--- src/rtl/mem_arbiter_pkg.sv ---
// Shared encodings for the CPU/backing-memory arbiter.
// Imported by mem_arbiter and grant_streak.
package mem_arbiter_pkg;

  localparam int XLEN = 32;

  typedef enum logic [1:0] {
    IDLE,
    REQ,
    RD_WAIT
  } state_t;

  typedef enum logic {
    OWN_I,
    OWN_D
  } owner_t;

  typedef struct packed {
    logic            write;
    logic [XLEN-1:0] addr;
    logic [XLEN-1:0] wdata;
    logic [XLEN-1:0] wmask;
  } cmd_t;

endpackage

--- src/rtl/grant_streak.sv ---
// Counts back-to-back data grants while a fetch waits and
// forces one fetch grant once the streak limit is reached.
module grant_streak
  import mem_arbiter_pkg::*;
#(
  parameter int MAX_D_STREAK = 4
) (
  input  logic clk,
  input  logic rst_n,
  input  logic d_grant,
  input  logic i_grant,
  input  logic i_start,
  output logic force_i
);

  localparam int W = $clog2(MAX_D_STREAK + 2);
  localparam logic [W-1:0] LIMIT = W'(MAX_D_STREAK);
  localparam logic [W-1:0] ONE = W'(1);

  logic [W-1:0] streak;

  always_ff @(posedge clk or negedge rst_n) begin
    if (!rst_n) begin
      streak <= '0;
    end else if (i_grant) begin
      streak <= '0;
    end else if (d_grant) begin
      if (!i_start) begin
        streak <= '0;
      end else if (streak != LIMIT) begin
        streak <= streak + ONE;
      end
    end
  end

  assign force_i = (streak == LIMIT);

endmodule

--- src/rtl/mem_arbiter.sv ---
// Two-client arbiter serialising fetch and data requests
// onto a single backend memory port.
module mem_arbiter
  import mem_arbiter_pkg::*;
#(
  parameter int MAX_D_STREAK = 4
) (
  input  logic        clk,
  input  logic        rst_n,
  input  logic        i_start,
  output logic        i_ready,
  input  logic [31:0] i_addr,
  output logic [31:0] i_rdata,
  output logic        i_valid,
  input  logic        i_flush,
  input  logic        d_start,
  input  logic        d_write,
  output logic        d_ready,
  input  logic [31:0] d_addr,
  input  logic [31:0] d_wdata,
  input  logic [31:0] d_wmask,
  output logic [31:0] d_rdata,
  output logic        d_valid,
  output logic        m_start,
  output logic        m_write,
  input  logic        m_ready,
  output logic [31:0] m_addr,
  output logic [31:0] m_wdata,
  output logic [31:0] m_wmask,
  input  logic [31:0] m_rdata,
  input  logic        m_valid
);

  state_t state;
  owner_t owner;
  cmd_t   cmd;
  logic   flush_pending;
  logic   force_i;
  logic   i_acc;
  logic   d_acc;
  logic   m_hs;
  logic   capture;
  logic   i_drop;

  assign d_ready = (state == IDLE) && !force_i;
  assign i_ready = (state == IDLE) && (!d_start || force_i);
  assign i_acc   = i_start && i_ready;
  assign d_acc   = d_start && d_ready;

  assign m_hs    = (state == REQ) && m_ready;
  assign capture = m_valid &&
                   ((m_hs && !cmd.write) || (state == RD_WAIT));
  // a flush in the delivery cycle itself must also drop the fetch
  assign i_drop  = flush_pending || i_flush;

  assign m_write = cmd.write;
  assign m_addr  = cmd.addr;
  assign m_wdata = cmd.wdata;
  assign m_wmask = cmd.wmask;

  grant_streak #(
    .MAX_D_STREAK(MAX_D_STREAK)
  ) u_streak (
    .clk     (clk),
    .rst_n   (rst_n),
    .d_grant (d_acc),
    .i_grant (i_acc),
    .i_start (i_start),
    .force_i (force_i)
  );

  always_ff @(posedge clk or negedge rst_n) begin
    if (!rst_n) begin
      state         <= IDLE;
      owner         <= OWN_I;
      cmd           <= '0;
      flush_pending <= 1'b0;
      m_start       <= 1'b0;
      i_rdata       <= '0;
      d_rdata       <= '0;
      i_valid       <= 1'b0;
      d_valid       <= 1'b0;
    end else begin
      i_valid <= 1'b0;
      d_valid <= 1'b0;
      unique case (state)
        IDLE: begin
          flush_pending <= 1'b0;
          if (d_acc) begin
            owner     <= OWN_D;
            cmd.write <= d_write;
            cmd.addr  <= d_addr;
            cmd.wdata <= d_wdata;
            cmd.wmask <= d_wmask;
            m_start   <= 1'b1;
            state     <= REQ;
          end else if (i_acc) begin
            owner     <= OWN_I;
            cmd.write <= 1'b0;
            cmd.addr  <= i_addr;
            cmd.wdata <= '0;
            cmd.wmask <= '0;
            m_start   <= 1'b1;
            state     <= REQ;
          end
        end
        REQ, RD_WAIT: begin
          if (owner == OWN_I && i_flush) begin
            flush_pending <= 1'b1;
          end
          if (m_hs) begin
            m_start <= 1'b0;
          end
          if (capture) begin
            if (owner == OWN_D) begin
              d_rdata <= m_rdata;
              d_valid <= 1'b1;
            end else if (!i_drop) begin
              i_rdata <= m_rdata;
              i_valid <= 1'b1;
            end
            flush_pending <= 1'b0;
            state         <= IDLE;
          end else if (m_hs) begin
            if (cmd.write) begin
              flush_pending <= 1'b0;
              state         <= IDLE;
            end else begin
              state <= RD_WAIT;
            end
          end
        end
        default: begin
          state <= IDLE;
        end
      endcase
    end
  end

endmodule
--- config.mk ---
export PLATFORM = asap7
export DESIGN_NAME = mem_arbiter
export DESIGN_NICKNAME = d
export VERILOG_FILES = /design/src/rtl/mem_arbiter_pkg.sv /design/src/rtl/grant_streak.sv /design/src/rtl/mem_arbiter.sv
export SDC_FILE = /design/constraint.sdc
export NUM_CORES = 1
export LEC_CHECK = 0
export ABC_AREA = 1
export BUFFER_PORTS_ARGS = -buffer_cell BUFx2_ASAP7_75t_R
export CAP_MARGIN = 20
export CORE_UTILIZATION = 47
export CORNER = TC
export CTS_CLUSTER_DIAMETER = 8
export DETAILED_ROUTE_END_ITERATION = 12
export GPL_TIMING_DRIVEN = 0
export PLACE_DENSITY = 0.9
export SKIP_CTS_REPAIR_TIMING = 1
export SLEW_MARGIN = 20
export SYNTH_ARGS = -nofsm -noshare
export SYNTH_HDL_FRONTEND = slang
export SYNTH_HIERARCHICAL = 1
export SYNTH_MINIMUM_KEEP_SIZE = 0
export SYNTH_SLANG_ARGS = --single-unit
--- constraint.sdc ---
# times in ps, capacitances in fF
create_clock -name clk -period 330 [get_ports clk]
set_clock_uncertainty 5 [all_clocks]
set_input_delay 66 -clock clk [delete_from_list [all_inputs] [get_ports clk]]
set_output_delay 66 -clock clk [all_outputs]
set_load 0.5 [all_outputs]
==> results of run 1 <==
[area by class of cell]
type / instances / area [um2] / share of cell area (%)
timing repair buffer: 516 / 39.0 / 22.0
sequential: 171 / 64.8 / 36.5
clock inverter: 15 / 3.35 / 1.89
tie: 171 / 7.48 / 4.21
clock buffer: 17 / 3.37 / 1.90
tap: 118 / 3.44 / 1.94
inverter: 219 / 9.80 / 5.52
multi-input combinational: 343 / 39.8 / 22.4
buffer: 55 / 6.37 / 3.59
[worst max-delay path by stage]
stage	startpoint	to	slack [ps]	depth (start not counted)
finish	u_streak/streak[1]	i_ready	-40	8
global route	u_streak/streak[1]	i_ready	-52	8
detailed placement	u_streak/streak[0]	i_ready	-22	9
floorplan	u_streak/streak[1]	u_streak/streak[0]	2	13
CTS	u_streak/streak[0]	i_ready	-115	9
global placement	rst_n	i_valid	-54	1
[tightest hold or removal path, delay by kind of cell]
family          cells  cell delay [ps]
buf+inv             1               16
compound gates      2               28
[layer usage]
layer	vias up	track usage (%)
M7	-	0
M6	0	0
M5	0	4.29
M4	189	6.76
M3	1078	21.2
M2	5600	22.4
M1	3788	-
[cells in the mapped netlist]
master,count
INVx1,210
NAND2x1,7
DFFASRHQNx1,171
AO21x1,4
OAI22x1,32
NOR3x1,1
INVx2,8
AND3x1,4
BUFx6f,10
OA21x2,1
XNOR2x2,1
NOR2x1,40
BUFx3,10
BUFx12f,6
OAI21x1,134
AO32x1,65
NAND2x2,7
AND2x2,1
TIEHIx1,2
AO21x2,1
INVx4,1
OR3x1,2
AOI21x1,37
BUFx2,29
NOR2x2,3
NAND3x1,3
BUFx4f,1
[power groups by stage]
stage | Clock, mW | Sequential (mW) | Combinational (mW)
floorplan | 0 | 1.13 | 1.10
global placement | 0 | 1.14 | 1.58
detailed placement | 0 | 1.15 | 1.62
CTS | 0.549 | 1.13 | 1.62
global route | 0.567 | 1.15 | 1.80
finish | 0.546 | 1.14 | 1.72
[kinds of logic after synthesis]
group,count (synthesis)
buffers and inverters,275
AND/OR/NAND/NOR,68
AO/OA/AOI/OAI,274
other,2
flip-flops,171
XOR/XNOR,1
[per-stage QoR]
stage	hold slack [ps]	power [mW]	instances
after floorplan	39.8	2.23	960
after global placement	52.1	2.72	1411
after detailed placement	52.3	2.76	1414
after CTS	-35.2	3.30	1446
after global routing	1.74	3.51	1625
final	5.90	3.40	1625
[state kept, by name, summed over array words and instances, names as in the netlist]
register / cells
state: 2
i_valid: 1
d_rdata: 32
flush_pending: 1
m_wmask: 32
m_start: 1
owner: 1
m_write: 1
i_rdata: 32
m_wdata: 32
u_streak/streak: 3
d_valid: 1
m_addr: 32
==> metrics, run 1 <==
GRT Total Usage between 10% and 20%; Max Cap Viol 0; CP Data Required Time about 260 ps; area of the mapped netlist between 100 and 150 um2; Power Density 19200 nW/um2; IO buf count approximately 330; crit path buf inv count 4; Nets approximately 1700; largest net degree at the start of global routing 53; R2R cell count 14; CP max stage cell DFFASRHQNx1; worst-path cell chain NAND2x2, NOR2x2, INVx2, NAND2x2, INVx2, BUFx6f, NOR2x1, BUFx3; Final WS setup -39.6 ps; Seq pwr share between 30% and 40%; global-route wire length before repair 4620 um; Post-Syn Area per Cell ~0.15 um2; Root Buffer Master BUFx4; DR top layer M5; Skew-Pair Late Insertion Delay 86 ps; Hold Crit Depth 3; Peak Freq 2710 MHz; final count of hold timing violations 0; Filler Cell Count about 1100; share of layout cells above drive strength 1 a little over two fifths; P_sw ~1.4 mW; crit share post-route 112%; fraction of the mapped netlist area in adder cells 0%; Final TNS setup -101 ps; Critical Path Fanout Max 4; crit path DAT about 300 ps; GPL Wtd Cong approximately 0.57; area grow syn2layout 47.2%; P_int between 2 and 2.5 mW; Simple-Gate Fraction of Synth Area under 10%; CTS sink count 171; Worst Setup Start Kind register; leakage 124 nW; sequential fraction of the synthesis area approximately 54%; XOR/XNOR share of the synthesized area 0.133%; number of global-route vias before repair 9188; Final Core Density between 60% and 70%; Max stage delay on crit path slightly below 80 ps; HP Class primary input to register; Synth cell types 27; pre-CTS setup slack -21.7 ps; clock power share between 15 and 20%; Remaining DRCs 0; Setup CP Type register to primary output; compound-cell area share of the yosys netlist 27.2%; DR pass1 iterations 4; post-detail-place hpwl approximately 2400 um; final WL around 3400 um; R2R Path End u_streak/streak[2]; Min-Delay Endpoint state[0]; wire length on M4 approximately 540 um; gr ovfl total 0; htree depth 4; CP top delay family flip-flops; DRT M2 WL about 980 um; RSZ-0062 raised after global routing true; num rows a little under 60; Die Footprint roughly 320 um2; Combinational Power Share between 50% and 60%; failing checks setup timing; TritonCTS Buffers 17; switching share of power between 40% and 50%; post-synthesis cell type with the largest combined area DFFASRHQNx1; die width ~18 um; M3 wire len 1750 um; synth top area cells DFFASRHQNx1, OAI21x1, INVx1; drt via density around 6.6; worst-margin pin slew between 100 and 150 ps; final setup vio count 5; Core ar. around 250 um2; Synth Register Bits between 150 and 200; relative slew slack about three fifths; I/O pins approximately 330; Initial Util a little under half; CTS clk-pin slew, worst paths 20 ps; Avg WL per Cell between 2 and 2.5 um; reg2reg start u_streak/streak[1]; post-route ant nets 0; design area 177 um2; largest family of logic cells by synthesized area compound AO/OA/AOI/OAI gates; Slew Viols, Final 0; Tmin final between 300 and 400 ps; status finished, violations left; Die Y-Extent 18.0 um; Max clock buf depth 2; Max VDD drop 7.82 mV; placed inst area around 160 um2; hold_sp m_valid; TritonCTS clock tree done; area share of the largest cell type after synthesis a little over half; Critical Path Sink Type primary output; most common library cell in the layout ignoring fill and taps BUFx2; r2r setup slk -21 ps; n_diodes 0; 1st-iter DRT viols approximately 240; vias post-DR approximately 11000; Post-Synthesis Cells just under 800; commonest non-fill, non-tap cells in the layout BUFx2, INVx1, DFFASRHQNx1, TIEHIx1, OAI21x1; Ys Warns 33
Note: power is estimated with default switching activity, not from simulation.
==> run 2: changes to the inputs <==
==> constraint.sdc (replaced) <==
# times in ps, capacitances in fF
create_clock -name clk -period 330 [get_ports clk]
set_clock_uncertainty 5 [all_clocks]
set_input_delay 16.5 -clock clk [delete_from_list [all_inputs] [get_ports clk]]
set_output_delay 16.5 -clock clk [all_outputs]
set_load 0.5 [all_outputs]
==> metrics, run 2 (same netlist as run 1, synthesis figures left out) <==
post-route ant nets 0 (unchanged); Power Density 19100 nW/um2 (was 19200 nW/um2); commonest non-fill, non-tap cells in the layout BUFx2, INVx1, DFFASRHQNx1, TIEHIx1, OAI21x1 (unchanged); Slew Viols, Final 0 (unchanged); most common library cell in the layout ignoring fill and taps BUFx2 (unchanged); Skew-Pair Late Insertion Delay 87 ps (was 86 ps); crit path buf inv count 5 (was 4); crit-path most repeated cell NAND2x2; hold_sp i_addr[13] (was m_valid); DR pass1 iterations 4 (unchanged); reg2reg start u_streak/streak[2] (was u_streak/streak[1]); Min-Delay Endpoint m_addr[13] (was state[0]); Core ar. 255 um2 (unchanged); Setup CP Type register to register (was register to primary output); die width 18.0 um (unchanged); final setup vio count 7 (was 5); final WL 3950 um (was 3430 um); Root Buffer Master BUFx4 (unchanged); share of layout cells above drive strength 1 46.4% (was 41.7%); register area 64.8 um2 (unchanged); Die Footprint 324 um2 (unchanged); Avg WL per Cell 2.25 um (was 2.11 um); Nets 1793 (was 1662); area grow syn2layout 55.2% (was 47.2%); Die Y-Extent 18.0 um (unchanged); CP top delay family simple AND/OR/NAND/NOR gates (was flip-flops); r2r setup slk -4 ps (was -21 ps); final hold slack -53.7 ps (was 5.90 ps); Max clock buf depth 2 (unchanged); Max stage delay on crit path 84 ps (was 78 ps); n_diodes 0 (unchanged); Initial Util 47.3% (unchanged); TritonCTS clock tree done (unchanged); Critical Path Sink Type register (was primary output); relative slew slack 50.9% (was 60.0%); final count of hold timing violations 135 (was 0); global-route wire length before repair 4620 um (unchanged); CP Data Required Time 389 ps (was 259 ps); Multi-input gate area 39.8 um2 (unchanged); HP Class primary input to register (unchanged); failing checks hold timing, setup timing (was setup timing); vias post-DR 11800 (was 10700); worst-margin pin slew 157 ps (was 128 ps); I/O pins 334 (unchanged); post-detail-place hpwl 2400 um (unchanged); CP startpoint u_streak/streak[2] (was u_streak/streak[1]); Final WS setup -3.69 ps (was -39.6 ps); gr ovfl total 0 (unchanged); CTS sink count 171 (unchanged); number of global-route vias before repair 9188 (unchanged); TritonCTS Buffers 17 (unchanged); R2R cell count 12 (was 14); Tmin final 334 ps (was 370 ps); R2R Path End u_streak/streak[0] (was u_streak/streak[2]); worst-path cell chain NOR2x2, INVx2, NAND2x2, AND3x1, BUFx6f, BUFx12f, INVx4, NAND2x2, INVx2, AOI21x1, NAND2x1, NAND2x2 (was NAND2x2, NOR2x2, INVx2, NAND2x2, INVx2, BUFx6f, NOR2x1, BUFx3); Hold Crit Depth 3 (unchanged); status finished, violations left (unchanged); Pwr Total 3.57 mW (was 3.40 mW); Worst Setup Start Kind register (unchanged); Max VDD drop 7.48 mV (was 7.82 mV); pre-CTS setup slack -19.8 ps (was -21.7 ps); 1st-iter DRT viols 243 (unchanged); crit path DAT 392 ps (was 299 ps); drt via density 6.70 (was 6.56); GRT Total Usage 11.0% (unchanged); leakage 134 nW (was 124 nW); RSZ-0062 raised after global routing true (unchanged); GPL Wtd Cong 0.572 (unchanged); CP max stage cell DFFASRHQNx1 (unchanged); Remaining DRCs 0 (unchanged); num rows 59 (unchanged); IO buf count 333 (unchanged); CTS clk-pin slew, worst paths 22 ps (was 20 ps); Max Cap Viol 0 (unchanged); htree depth 4 (unchanged); largest net degree at the start of global routing 53 (unchanged); crit share post-route 101% (was 112%); Filler Cell Count 1009 (was 1066); Critical Path Fanout Max 5 (was 4); Peak Freq 3000 MHz (was 2710 MHz)
run 2: worst reg2reg max path, stage by stage, from the launching register on:
cell and delay [ps]:
DFFASRHQNx1 84, NOR2x2 26, INVx2 13, NAND2x2 20, AND3x1 35, BUFx6f 21
BUFx12f 17, INVx4 9, NAND2x2 16, INVx2 13, AOI21x1 21, NAND2x1 17
NAND2x2 14
run 2: cell type report:
cell class	instances	area share [%]
Sequential cell	171	34.7
Clock buffer	17	1.80
Tie cell	171	4.00
Clock inverter	15	1.79
Buffer	55	3.41
Inverter	219	5.24
Tap cell	118	1.84
Multi-Input combinational cell	343	21.3
Timing Repair Buffer	647	26.0
run 2: worst max-delay path by stage:
| stage | endpoint | slack [ps] | cells past startpoint |
|---|---|---|---|
| after floorplan | u_streak/streak[0] | 2 | 13 |
| after global placement | u_streak/streak[0] | -17 | 13 |
| after detailed placement | u_streak/streak[1] | -20 | 13 |
| after CTS | i_ready | -65 | 9 |
| after global routing | i_ready | -12 | 8 |
| final | u_streak/streak[0] | -4 | 12 |
run 2: power breakdown:
part	internal (mW)	switching, mW	total [mW]	leakage, nW
clock network	0.251	0.303	0.554	7.71
logic	0.854	1.01	1.87	98.5
registers	1.01	0.139	1.15	28.1
run 2: metal layers:
metal / share of wire, % / GRT usage, % / wire length (um) / vias to the layer above
M6: 0 / 0 / 0 / 0
M2: 27 / 22.4 / 1060 / 6149
M3: 51 / 21.2 / 2000 / 1342
M1: - / - / - / 4050
M4: 17 / 6.76 / 671 / 226
M7: 0 / 0 / 0 / -
M5: 5.4 / 4.29 / 215 / 0
run 2: metrics by stage:
step / hold slack (ps) / util [%] / setup TNS [ps] / cells / area, um2
3_5_place_dp: 11.2 / 61.8 / -38.8 / 1414 / 157
4_1_cts: -84.7 / 64.4 / -107 / 1446 / 164
6_report: -53.7 / 73.5 / -15.0 / 1756 / 187
2_1_floorplan: -9.66 / - / 0 / 960 / 128
3_3_place_gp: 35.9 / 61.2 / -196 / 1411 / 156
5_1_grt: -58.7 / 73.5 / -78.4 / 1756 / 187
==> run 3: changes to the inputs <==
- ABC_AREA: 1 -> default
==> metrics, run 3 <==
status finished, violations left (unchanged); failing checks hold timing (was hold timing, setup timing); switching share of power 35.0% (was 40.8%); R2R cell count 8 (was 12); Post-Syn Area per Cell 0.162 um2 (was 0.152 um2); htree depth 4 (unchanged); Peak Freq 3160 MHz (was 3000 MHz); Synth cell types 29 (was 27); synth top area cells DFFASRHQNx1, AO211x2, OA21x2 (was DFFASRHQNx1, OAI21x1, INVx1); worst-margin pin slew 194 ps (was 157 ps); crit path DAT 295 ps (was 392 ps); most numerous cell in the Yosys netlist INVx1 (unchanged); Post-Synthesis Cells 770 (was 791); DR pass1 iterations 3 (was 4); IO buf count 333 (unchanged); TritonCTS Buffers 17 (unchanged); I/O pins 334 (unchanged); Critical Path Fanout Max 10 (was 5); drt via density 6.60 (was 6.70); final WL 3840 um (was 3950 um); Die Y-Extent 18.3 um (was 18.0 um); Simple-Gate Fraction of Synth Area 4.03% (was 5.66%); Avg WL per Cell 2.24 um (was 2.25 um); Skew-Pair Late Insertion Delay 93 ps (was 87 ps); global-route wire length before repair 4790 um (was 4620 um); Pwr Total 3.37 mW (was 3.57 mW); Ys Warns 33 (unchanged); Hold Crit Depth 2 (was 3); Synth Register Bits 171 (unchanged); gr ovfl total 0 (unchanged); Max VDD drop 9.06 mV (was 7.48 mV); main flop type after synthesis DFFASRHQNx1 (unchanged); area share of the largest cell type after synthesis 51.9% (was 53.8%); most common library cell in the layout ignoring fill and taps BUFx2 (unchanged); hold_sp i_addr[30] (was i_addr[13]); Nets 1751 (was 1793); post-synthesis cell type with the largest combined area DFFASRHQNx1 (unchanged); die width 18.3 um (was 18.0 um); HP Class primary input to register (unchanged); Critical Path Sink Type primary output (was register); r2r setup slk 16 ps (was -4 ps); largest net degree at the start of global routing 70 (was 53); P_int 2.19 mW (was 2.11 mW); CTS sink count 171 (unchanged); final hold slack -53.5 ps (was -53.7 ps); crit path buf inv count 4 (was 5); number of global-route vias before repair 9175 (was 9188); Initial Util 47.4% (was 47.3%); fraction of the mapped netlist area in adder cells 0% (unchanged); relative slew slack 39.5% (was 50.9%); area grow syn2layout 51.0% (was 55.2%); final setup vio count 0 (was 7); wire length on M4 524 um (was 671 um); Final TNS setup 0 ps (was -15.0 ps); n_diodes 0 (unchanged); final count of hold timing violations 104 (was 135); largest family of logic cells by synthesized area compound AO/OA/AOI/OAI gates (unchanged); Combinational Power Share 49.8% (was 52.4%); worst-path cell chain INVx1, AND3x2, INVx2, BUFx4f, AND2x2, BUFx2 (was NOR2x2, INVx2, NAND2x2, AND3x1, BUFx6f, BUFx12f, INVx4, NAND2x2, INVx2, AOI21x1, NAND2x1, NAND2x2); clock power share 16.1% (was 15.5%); leakage 137 nW (was 134 nW); P_sw 1.18 mW (was 1.46 mW); XOR/XNOR share of the synthesized area 0% (was 0.133%); Max clock buf depth 2 (unchanged); GRT Total Usage 11.1% (was 11.0%); Setup CP Type register to primary output (was register to register); dpl cells 1394 (was 1414); post-detail-place hpwl 2460 um (was 2400 um); Synth async-reset ratio 100% (unchanged); vias post-DR 11300 (was 11800); reg2reg start state[1] (was u_streak/streak[2]); M3 wire len 1990 um (was 2000 um); CTS clk-pin slew, worst paths 18 ps (was 22 ps); Root Buffer Master BUFx4 (unchanged); RSZ-0062 raised after global routing false (was true); GPL Wtd Cong 0.586 (was 0.572); Remaining DRCs 0 (unchanged); crit share post-route 95.8% (was 101%); post-route ant nets 0 (unchanged); most frequent cells after synthesis INVx1, DFFASRHQNx1, OA21x2 (was INVx1, DFFASRHQNx1, OAI21x1); Tmin final 316 ps (was 334 ps); Max Cap Viol 0 (unchanged); placed inst area 161 um2 (was 157 um2); compound-cell area share of the yosys netlist 33.1% (was 27.2%); Filler Cell Count 1078 (was 1009); CP max stage cell DFFASRHQNx1 (unchanged); Power Density 17800 nW/um2 (was 19100 nW/um2); Slew Viols, Final 0 (unchanged); DRT M2 WL 1110 um (was 1060 um); num rows 60 (was 59); Die Footprint 335 um2 (was 324 um2); commonest non-fill, non-tap cells in the layout BUFx2, INVx1, DFFASRHQNx1, TIEHIx1, OA21x2 (was BUFx2, INVx1, DFFASRHQNx1, TIEHIx1, OAI21x1); 1st-iter DRT viols 198 (was 243); Min-Delay Endpoint m_addr[30] (was m_addr[13]); area of the mapped netlist 125 um2 (was 121 um2); Seq pwr share 34.0% (was 32.1%); design area 189 um2 (was 187 um2); share of layout cells above drive strength 1 58.3% (was 46.4%); fin cells 1716 (was 1756); sequential fraction of the synthesis area 51.9% (was 53.8%); Max stage delay on crit path 67 ps (was 84 ps); TritonCTS clock tree done (unchanged); R2R Path End u_streak/streak[2] (was u_streak/streak[0]); CP top delay family buffers and inverters (was simple AND/OR/NAND/NOR gates); Core ar. 263 um2 (was 255 um2); Worst Setup Start Kind register (unchanged); CP Data Required Time 309 ps (was 389 ps)
## run 3: changes by cell type after synthesis, moves of 39 or more
cell / before / now
NOR2x1: 40 / 1
OAI21x1: 134 / 2
AO211x2: 0 / 65
AO32x1: 65 / 1
OA21x2: 1 / 98
AO21x1: 4 / 66
## run 3: per-stage QoR
stage               hold slack (ps)  utilization (%)  setup slack (ps)
global placement               27.7             60.8              3.87
global route                  -53.9             71.6              2.17
finish                        -53.5             71.6              13.9
detailed placement             16.9             61.2              10.6
CTS                           -77.3             63.5             -19.4
floorplan                     -9.66                -              48.8
## run 3: per-layer routing
layer	track usage, %	part of all wire [%]
M5	4.74	5.6
M6	0	0
M2	22.9	29
M7	0	0
M4	5.10	14
M3	22.1	52
## run 3: how the worst max path moves through the flow
stage	from	end	slack, ps	cells after the start
after global routing	u_streak/streak[2]	d_ready	2	6
after global placement	rst_n	m_wdata[21]	4	1
final	u_streak/streak[2]	d_ready	14	6
after floorplan	u_streak/streak[0]	u_streak/streak[2]	49	8
after detailed placement	u_streak/streak[2]	m_addr[12]	11	8
after CTS	state[1]	d_ready	-19	5
## run 3: cell type report
| cell class | instances | area, um2 | area share [%] |
|---|---|---|---|
| Multi-Input combinational cell | 356 | 46.4 | 24.6 |
| Inverter | 176 | 7.76 | 4.11 |
| Timing Repair Buffer | 626 | 46.6 | 24.7 |
| Clock inverter | 14 | 2.68 | 1.42 |
| Clock buffer | 18 | 3.54 | 1.88 |
| Buffer | 64 | 5.83 | 3.09 |
| Tap cell | 120 | 3.50 | 1.86 |
| Sequential cell | 171 | 64.8 | 34.4 |
| Tie cell | 171 | 7.48 | 3.97 |
## run 3: power by group through the flow
stage	Combinational [mW]	Sequential (mW)	Clock, mW
2_1_floorplan	1.01	1.14	0
3_3_place_gp	1.50	1.15	0
3_5_place_dp	1.53	1.16	0
4_1_cts	1.54	1.14	0.539
5_1_grt	1.75	1.16	0.559
6_report	1.68	1.15	0.543
## run 3: logic make-up after synthesis
kind of cell	Yosys count
AO/OA/AOI/OAI	306
buffers and inverters	241
flip-flops	171
other	2
AND/OR/NAND/NOR	50
